--- src/rtl/step_sequencer_161.sv ---
// step_sequencer_161: micro-step counter with extension flag and terminal count.
// Define SEQ_PARALLEL_LOAD_EN to add load_value, loaded on step clear.
module step_sequencer_161 #(
  parameter int WIDTH = 4
) (
  input  logic             clk,
  input  logic             rst,
  input  logic             step_resetn,
  input  logic             step_extn,
  input  logic             ctrlen,
`ifdef SEQ_PARALLEL_LOAD_EN
  input  logic [WIDTH-1:0] load_value,
`endif
  output logic [WIDTH-1:0] step,
  output logic             ext,
  output logic             tc
);
  logic             cnt_en;
  logic [WIDTH-1:0] clear_value;
`ifdef SEQ_PARALLEL_LOAD_EN
  assign clear_value = load_value;
`else
  assign clear_value = '0;
`endif
  assign cnt_en = step_extn & ~ctrlen;
  assign tc     = ~ctrlen & (&step);
  always_ff @(posedge clk or posedge rst)
    if (rst) begin
      step <= '0;
      ext  <= 1'b0;
    end else begin
      step <= !step_resetn ? clear_value : cnt_en ? step + 1'b1 : step;
      ext  <= step_resetn & (~step_extn | ext);
    end
endmodule

--- config.mk ---
export PLATFORM = ihp-sg13g2
export DESIGN_NAME = step_sequencer_161
export DESIGN_NICKNAME = d
export VERILOG_FILES = /design/src/rtl/step_sequencer_161.sv
export SDC_FILE = /design/constraint.sdc
export NUM_CORES = 1
export LEC_CHECK = 0
export BUFFER_PORTS_ARGS = -buffer_cell sg13g2_buf_2
export CAP_MARGIN = 20
export CORE_AREA = 18 18 81 84
export DETAILED_ROUTE_END_ITERATION = 16
export DIE_AREA = 0 0 99 102
export GPL_TIMING_DRIVEN = 0
export PLACE_DENSITY_LB_ADDON = 0.2
export SLEW_MARGIN = 30
export SYNTH_ARGS = -nofsm -noshare
export SYNTH_HDL_FRONTEND = slang
export SYNTH_SLANG_ARGS = --single-unit
--- constraint.sdc ---
create_clock -name clk -period 0.8 [get_ports clk]
set_input_delay 0.16 -clock clk [delete_from_list [all_inputs] [get_ports clk]]
set_output_delay 0.16 -clock clk [all_outputs]
set_load 0.05 [all_outputs]
== Word level (Yosys, flattened, before mapping) ==
Cells that the tools add are included.

* Bits of input ports: 5
* Logic and storage cells: 13
* Register bits: 5

* Reductions and logical operators: 1
* Multiplexer cells: 2
* Bitwise gates (word level): 6
* Eq/ne operators: 1
* Add/sub/neg operators: 1

{| class="wikitable"
|+ Operators with widths
! operator !! count
|-
| 4-bit two-way mux || 2
|-
| 4-bit by 1-bit adder with 4-bit output, second input constant || 1
|-
| 4-bit AND reduction || 1
|-
| 1-bit bitwise AND || 3
|-
| 2-bit by 1-bit != test with 1-bit output, second input constant || 1
|-
| 1-bit inverter || 2
|-
| 1-bit bitwise OR || 1
|}

== Logic depth before layout (Yosys ltp) ==
Gate-level depths: netlist of the first run.

* Depth after elaboration: 4
* Mapped depth: 3
* Depth with buffers taken out: 3

== Worst setup path after synthesis of the first run ==
Ideal clock, no wire load.

* Path kind: flip-flop to output port
* From: register step[0]
* To: output tc
* Path slack: -0.388 ns
* Required time: 0.640 ns
* Data arrival time: 1.028 ns
* Stages on the path, launching flop included: 3
* Path through: dfrbpq_1 > nand3_1 > nor3_1

* Word-level cells in the longest chain between the ends: 2

{| class="wikitable"
|+ RTL lines
! what !! line !! RTL
|-
| start, declared || 14 || <nowiki>output logic [WIDTH-1:0] step,</nowiki>
|-
| start signal, assigned || 32 || <nowiki>step <= !step_resetn ? clear_value : cnt_en ? step + 1'b1 : step;</nowiki>
|-
| 4-bit AND reduction || 26 || <nowiki>assign tc = ~ctrlen & (&step);</nowiki>
|-
| 1-bit bitwise AND || 26 ||
|-
| end, declared || 16 || <nowiki>output logic tc</nowiki>
|}

No other way between the ends.

== Worst setup path in the final report of the first run ==
* From: register step[1]
* To: output tc

Same word-level chain as after synthesis.

==> summary.md, run 1 <==
| Metric | Value |
|---|---|
| Slowest stage cell, crit path | dfrbpq_2 |
| ANT cells | 0 |
| Lkg Pwr | 0.211 uW |
| Die Y | 102 um |
| CP startpoint | step[1] |
| Unrepaired setup endpoints after global routing | yes |
| Routability congestion estimate | a little over 0.5 |
| Number of global-route vias before repair | between 200 and 250 |
| Io pins | 11 |
| Hold path start | step_extn |
| Vias | 219 |
| Clock Sinks | 5 |
| Largest net degree at the start of global routing | 6 |
| Final setup viols | 1 |
| Final worst path period need | 852 ps |
| Crit path DAT | 690 ps |
| PnR worst setup slack | -51.6 ps |
| Crit path launch type | flop |
| Fin crit share | 106% |
| Critical path peak fanout | 2 |
| Post-synthesis cell count | 25 |
| Clock transition at path regs | about 40 ps |
| Drt pass-1 iters | 2 |
| Pins over their fanout limit | 0 |
| Die width | 99 um |
| CTS Root Cell | buf_2 |
| Worst IR Drop VDD | ~1.8 mV |
| Top cells by count, synth | 5 x dfrbpq_1, 4 x inv_1, 3 x a21oi_1 |
| Register area share after synthesis | 56.5% |
| GRT Resource Usage Total | 1.61% |
| Final net count | 50 |
| P&R area growth vs syn | 50.2% |
| CTS tree | built |
| Top_reg_cell synth | dfrbpq_1 |
| Initial antenna violation count | 0 |
| Multi-input logic area | 174 um2 |
| Setup crit end kind | output pin |
| Iteration-0 DRC count of the detailed router | 21 |
| First-pass GRT wire length | ~1600 um |
| H-tree depth | 1 |
| Status | finished with violations |
| Routed WL | 1000 um |
| Drt via density | 4.98 |
| Overflow after GRT | 0 |
| CP peak stage delay | 190 ps |
| Seq. cell area | approximately 250 um2 |
| F_max | 1170 MHz |
| Cells along the critical path | nand3_1, nor3_2, buf_8 |
| Synth area leader | dfrbpq_1 |
| DIE AREA | 10100 um2 |
| Yosys cell types | 12 |
| Hold WS | 183 ps |
| CP Class | flop to output pin |
| Total Power | 556 uW |
| Syn Nets | 30 |
| Synth Area per Inst | 17.3 um2 |
| CTS Buf Count | 3 |
| Hold WC Path Type | input port to flop |
| CORE AREA | 4010 um2 |
| CP Data Required Time | around 640 ps |
| Hold Vio Cnt, Final | 0 |
| Yosys reg bits | 5 |
| Share of layout cells above drive strength 1 | a little over two fifths |
| Post-route cell area | 651 um2 |
| Max-cap violations | 0 |
| Routed length per instance | ~23 um |
| Max Transition Viols Final | 0 |
| Layout Skew | 0.851 ps |
| Clock buffer depth | 2 |
| Cell with the most instances after synthesis | dfrbpq_1 |
| Yosys warns | 1 |
| FILL cells | 307 |
| Yosys top cell area share | 56.5% |
| PD cells | approximately 850 nW/um2 |
| Hold-fix buffers at CTS | 0 |
| Detail Route Antenna Nets | 0 |
| # Taps | 0 |
| Synth area leaders | dfrbpq_1 56%, xor2_1 6.7%, a21oi_1 6.3% |
| Post-Syn Area | 434 um2 |
| DRC | 0 |
| Fin Setup TNS | -51.6 ps |
| Worst-margin pin slew | 135 ps |
| R2R Path Start | step[1] |
| FP Rows | 17 |
| Relative slew slack | 94.6% |
| Failing checks | setup timing |
| Dpl cell area | 537 um2 |
| Worst-Skew Late Latency | 140 ps |
| Port Buf Inserts | 10 |
| Initial Util | a little over a tenth |
timing repair:
item                                    CTS  global route
gates resized for setup                   2             5
endpoints found under the setup margin    1             3
pin swaps                                 2             1
setup buffers                             6             1
gates cloned                              0             0
cell usage in the layout (no fill, tap or decap):
cell type and n:
buf_1 4, dfrbpq_2 3, nand2b_2 1, dfrbpq_1 2, inv_1 5, or3_1 2, buf_8 3, o21ai_1 2
xor2_1 2, nand3_1 1, a21oi_1 3, buf_2 11, nor3_2 1, nor2_1 2, nand3b_1 1, nand2_1 1
logic make-up after synthesis:
family                 after synthesis  share of synthesized area [%]
AND/OR/NAND/NOR                      9                           21.3
XOR/XNOR                             2                           6.69
buffers and inverters                4                           5.02
flip-flops                           5                           56.5
AO/OA/AOI/OAI                        5                           10.5
routing by layer:
metal | global-route usage [%] | vias up | routed length (um) | share of wire, %
Metal3 | 3.49 | 0 | 600 | 60
Metal1 | - | 124 | - | -
Metal4 | 0 | 0 | 0 | 0
Metal5 | 0 | - | 0 | 0
Metal2 | 2.82 | 95 | 404 | 40
state kept, by name, summed over array words and instances, names as in the netlist:
register,flops
ext,1
step,4
where the power goes:
group	switching, uW	internal (uW)
Combinational	38.0	25.2
Clock	62.5	77.2
Sequential	2.46	350
Total	103	453
final cells by class:
type	count	area share [%]
repair buffers	15	26.5
clock buffers	3	4.18
multi-input cells	16	26.7
clock inverters	1	0.836
inverters	4	3.34
flip-flops and latches	5	38.4
final timing paths:
| path | slack, ps | to | cells after the start |
|---|---|---|---|
| worst min register to register | 300 | ext | 2 |
| max in group asynchronous | 460 | step[0] | 2 |
| worst max-delay path | -50 | tc | 3 |
| min in group asynchronous | 320 | ext | 2 |
| worst max register to register | 60 | step[3] | 4 |
| worst min-delay path | 180 | ext | 2 |
critical path: cells and delay by family, from the launching register on:
family | cells | cell delay, ps
buffers and inverters | 1 | 120
flip-flops | 1 | 190
AND/OR/NAND/NOR | 2 | 240
per-stage QoR:
| step | setup slack (ps) | cells | util (%) |
|---|---|---|---|
| 4_1_cts | -58.7 | 45 | 15.7 |
| 3_5_place_dp | 1.67 | 35 | 13.4 |
| 5_1_grt | -114 | 44 | 16.2 |
| 6_report | -51.6 | 44 | 16.2 |
| 2_1_floorplan | -93.0 | 25 | - |
| 3_3_place_gp | -11.3 | 35 | 13.4 |
No activity file was read; power rests on OpenSTA's default activity.
==> run 2: changes to the inputs <==
CTS_BUF_LIST = sg13g2_buf_4   (was unset)
==> run 2 against run 1 <==
  * The flow still finishes with violations (setup timing)
  * Sequential cell count unchanged
  * Non-clock buffer count unchanged
  * Global-route usage hardly changed
  * Register-to-register slack is essentially flat
  * Critical path type unchanged
==> summary.md, run 2 (synthesis gave the netlist of run 1 again) <==
| Metric | Value |
|---|---|
| Util after Layout | 16.7% |
| Top flop regs | step x4, ext x1 |
| Post-route cell area | 668 um2 |
| # Taps | 0 |
| Port Buf Inserts | 10 |
| CP peak stage delay | around 180 ps |
| Iteration-0 DRC count of the detailed router | 24 |
| Relative slew slack | 94.6% |
| CTS tree | built |
| Setup crit end kind | output pin |
| DIE AREA | 10100 um2 |
| Largest Register | step |
| Clock Sinks | 5 |
| Die Y | roughly 100 um |
| Max Transition Viols Final | 0 |
| Dpl cell area | 537 um2 |
| Multi-input logic area | 174 um2 |
| Hold path start | step_extn |
| Status | finished with violations |
| GRT Resource Usage Total | 1.60% |
| Initial Util | 10.8% |
| Hold Vio Cnt, Final | 0 |
| Critical path peak fanout | 2 |
| ANT cells | 0 |
| Max-cap violations | 0 |
| Routed length per instance | roughly 23 um |
| Share of layout cells above drive strength 1 | 43.2% |
| Final worst path period need | 858 ps |
| Number of global-route vias before repair | 242 |
| Final net count | 50 |
| CTS Buf Count | 3 |
| Overflow after GRT | 0 |
| Worst IR Drop VDD | a little over 5 mV |
| CTS Root Cell | buf_4 |
| Io pins | 11 |
| CP Class | flop to output pin |
| Unrepaired setup endpoints after global routing | yes |
| PnR worst setup slack | -58.3 ps |
| Layout Skew | 0.746 ps |
| R2R Path Start | step[0] |
| First-pass GRT wire length | 1560 um |
| Worst-margin pin slew | 135 ps |
| Commonest non-fill, non-tap cell in the layout | buf_2 |
| Clock buffer depth | 2 |
| Slowest stage cell, crit path | dfrbpq_2 |
| Failing checks | setup timing |
| Largest net degree at the start of global routing | 6 |
| Cell family contributing the most delay on the critical path | simple AND/OR/NAND/NOR gates |
| Routability congestion estimate | a little over 0.5 |
| Crit path launch type | flop |
| Pins over their fanout limit | 0 |
| Most frequent cells in the layout | 8 x buf_2, 5 x inv_1, 4 x buf_1 |
| Buf+Inv Stages, Crit Path | 1 |
| FILL cells | 307 |
| Hold WC Path Type | input port to flop |
| Initial antenna violation count | 0 |
| Worst-Skew Late Latency | 160 ps |
| Fin Setup TNS | -58.3 ps |
| P&R area growth vs syn | 54.0% |
| CP startpoint | step[1] |
| Drt via density | 4.91 |
| Hold-fix buffers at CTS | 0 |
| Hold WS | 170 ps |
| CORE AREA | 4010 um2 |
| Max reg flops | 4 |
| Clock transition at path regs | 30 ps |
| FP Rows | 17 |
| Crit path DAT | roughly 700 ps |
| F_max | 1170 MHz |
| Cells along the critical path | nand3_1, nor3_2, buf_8 |
| CP Data Required Time | 640 ps |
| Vias | 216 |
| PD cells | 934 nW/um2 |
| Die width | 99 um |
| Drt pass-1 iters | 2 |
| Routed WL | 1000 um |
| Fin crit share | 107% |
| H-tree depth | 1 |
| Final setup viols | 1 |
| Detail Route Antenna Nets | 0 |
| DRC | 0 |
| Seq. cell area | 250 um2 |
| Lkg Pwr | roughly 0.21 uW |
[run 2: changes by cell type in the layout (fill, tap and decap cells not counted)]
cell / delta
buf_4: +3
buf_2: -3
[run 2: timing repair]
action | CTS | global route
gates cloned | 0 | 0
pin swaps | 2 | 1
setup endpoints to repair | 1 | 3
endpoints found under the hold margin | 0 | 0
setup buffers | 6 | 2
gates resized for setup | 2 | 5
[run 2: report_power, final]
part / switching (uW) / internal, uW
Sequential: 2.49 / 351
Clock: 66.9 / 140
Combinational: 37.8 / 25.2
Total: 107 / 516
[run 2: final timing paths]
| check | cells after the start | slack [ps] | to |
|---|---|---|---|
| max | 3 | -60 | tc |
| min | 2 | 170 | ext |
| max reg2reg | 4 | 60 | step[1] |
| min reg2reg | 2 | 290 | ext |
| max in group asynchronous | 2 | 480 | step[0] |
| min in group asynchronous | 2 | 300 | ext |
[run 2: layer usage]
metal   wire [um]  vias up  GRT usage (%)
Metal5          0        -              0
Metal2        403       92           2.77
Metal4          0        0              0
Metal3        601        0           3.49
Metal1          -      124              -
[run 2: layout make-up]
cell class	instances	area share, %
inverter	4	3.26
clock buffer	3	6.52
sequential	5	37.5
multi-input combinational	16	26.1
clock inverter	1	0.815
timing repair buffer	15	25.8
[run 2: through the flow]
stage | setup slack, ps | total power (uW) | instances
after CTS | -69.0 | 623 | 45
after global placement | -11.3 | 411 | 35
after detailed placement | 1.67 | 411 | 35
after floorplan | -93.0 | 390 | 25
after global routing | -120 | 649 | 44
final | -58.3 | 624 | 44
==> run 3: changes to the inputs <==
BUFFER_PORTS_ARGS = -buffer_cell sg13g2_buf_4   (was -buffer_cell sg13g2_buf_2)
CTS_CLUSTER_SIZE = 7   (was unset)
SKIP_CTS_REPAIR_TIMING = 1   (was unset)
==> run 3 against run 2 <==
  * The run still ends with setup timing unresolved
  * Largest cell class unchanged
  * Core utilization grew 0.50 points
  * Final cell count fell by 2.3%
  * Maximum frequency is 0.85% lower
  * Via count is 2.8% higher
  * Sequential power barely moved
  * Combinational power rose by 8.4%
  * Critical path type unchanged
  * Sequential share of layout area decreased by 1.1 points
  * First-iteration DRC count unchanged
  * Total power increased by 0.96%
  * Clock skew is essentially flat
==> summary.md, run 3 (synthesis gave the netlist of run 1 again) <==
| Metric | Value |
|---|---|
| Port Buf Inserts | 10 |
| Setup crit end kind | output pin |
| Clk pwr share | 32.9% |
| Worst IR Drop VDD | roughly 4.9 mV |
| Critical path peak fanout | 3 |
| Iteration-0 DRC count of the detailed router | 24 |
| Relative slew slack | 94.3% |
| Multi-input logic area | 174 um2 |
| Total Power | 630 uW |
| Routability congestion estimate | a little over 0.5 |
| ANT cells | 0 |
| Fin crit share | 108% |
| Largest net degree at the start of global routing | 6 |
| Drt via density | around 5.2 |
| Overflow after GRT | 0 |
| DRC | 0 |
| NetSw | 107 uW |
| F_max | 1160 MHz |
| Failing checks | setup timing |
| CP Data Required Time | 640 ps |
| DIE AREA | 10100 um2 |
| DP HPWL | approximately 790 um |
| Cells along the critical path | nand3_1, nor3_2, buf_8 |
| Hold Vio Cnt, Final | 0 |
| Most frequent cells in the layout | 11 x buf_4, 5 x inv_1, 4 x buf_1, 3 x a21oi_1, 3 x dfrbpq_2 |
| Switching share of total power | approximately 17% |
| Clock buffer depth | 2 |
| Clock transition at path regs | 30 ps |
| Layout Skew | 0.278 ps |
| Hold WS | 165 ps |
| CTS Buf Count | 3 |
| Hold WC Path Type | input port to flop |
| First-pass GRT wire length | 1620 um |
| Worst-Skew Late Latency | 160 ps |
| Vias | approximately 220 |
| Crit path DAT | 710 ps |
| PnR worst setup slack | -65.6 ps |
| Worst-margin pin slew | between 100 and 150 ps |
| Final worst path period need | slightly below 900 ps |
| Lkg Pwr | 0.211 uW |
| Initial Util | 10.8% |
| Max reg flops | 4 |
| CTS Root Cell | buf_4 |
| P&R area growth vs syn | 58.6% |
| Routed WL | between 1000 and 1500 um |
| Crit path launch type | flop |
| FP Rows | 17 |
| Internal | roughly 520 uW |
| Routed length per instance | between 20 and 25 um |
| Io pins | 11 |
| Die Y | 102 um |
| Largest Register | step |
| CTS tree | built |
| Unrepaired setup endpoints after global routing | yes |
| Slowest stage cell, crit path | dfrbpq_2 |
| Detail Route Antenna Nets | 0 |
| Commonest non-fill, non-tap cell in the layout | buf_4 |
| CORE AREA | 4010 um2 |
| Final setup viols | 1 |
| CP peak stage delay | roughly 200 ps |
| Number of global-route vias before repair | between 200 and 250 |
| Clock Sinks | 5 |
| GRT Resource Usage Total | ~1.7% |
| Die width | approximately 99 um |
| Status | finished with violations |
| Buf+Inv Stages, Crit Path | 1 |
| CP Class | flop to output pin |
| Top flop regs | step x4, ext x1 |
| PD cells | ~900 nW/um2 |
| Initial antenna violation count | 0 |
| Final net count | 49 |
| Sequential power share | 56.3% |
| # Taps | 0 |
| Share of layout cells above drive strength 1 | around two fifths |
| Pins over their fanout limit | 0 |
| Seq. cell area | around 250 um2 |
| FILL cells | about 300 |
| Max Transition Viols Final | 0 |
| Cell family contributing the most delay on the critical path | simple AND/OR/NAND/NOR gates |
| Max-cap violations | 0 |
| Drt pass-1 iters | 4 |
| Logic gate share of total power | 10.8% |
| H-tree depth | 1 |
## run 3: changes by cell type in the layout (fill, tap and decap cells not counted), sizes merged
cell  previous run  this run
buf             18        17
## run 3: per-layer routing
layer   track usage (%)  vias to the layer above  wire length, um
Metal5                0                        -                0
Metal4                0                        0                6
Metal3             3.86                        2              637
Metal1                -                      122                -
Metal2             2.68                       98              363
## run 3: final timing paths
check	start	to	slack [ps]	depth (start not counted)
min reg2reg	ext	ext	300	2
min	step_extn	ext	170	2
min in group asynchronous	rst	step[0]	310	2
max	step[1]	tc	-70	3
max in group asynchronous	rst	step[3]	470	2
max reg2reg	step[0]	step[2]	70	4
## run 3: power by group through the flow
| stage | Sequential (uW) | Clock (uW) | Combinational [uW] |
|---|---|---|---|
| final | 355 | 207 | 68.3 |
| after global routing | 355 | 229 | 74.3 |
| after CTS | 358 | 215 | 58.8 |
| after detailed placement | 361 | 0 | 58.7 |
| after global placement | 361 | 0 | 59.2 |
| after floorplan | 375 | 0 | 15.6 |
## run 3: layout make-up
type / instances / share of cell area [%]
clock buffers: 3 / 6.33
clock inverters: 1 / 0.792
multi-input cells: 16 / 25.3
repair buffers: 14 / 28.0
inverters: 4 / 3.17
flip-flops and latches: 5 / 36.4
## run 3: through the flow
stage	setup TNS, ps	area (um2)	utilization (%)	instances	setup WS, ps
2_1_floorplan	-93.0	446	-	25	-93.0
3_3_place_gp	0	591	14.8	35	3.23
3_5_place_dp	-3.93	591	14.8	35	-3.93
4_1_cts	-180	640	16.0	39	-180
5_1_grt	-151	688	17.1	43	-143
6_report	-65.6	688	17.1	43	-65.6
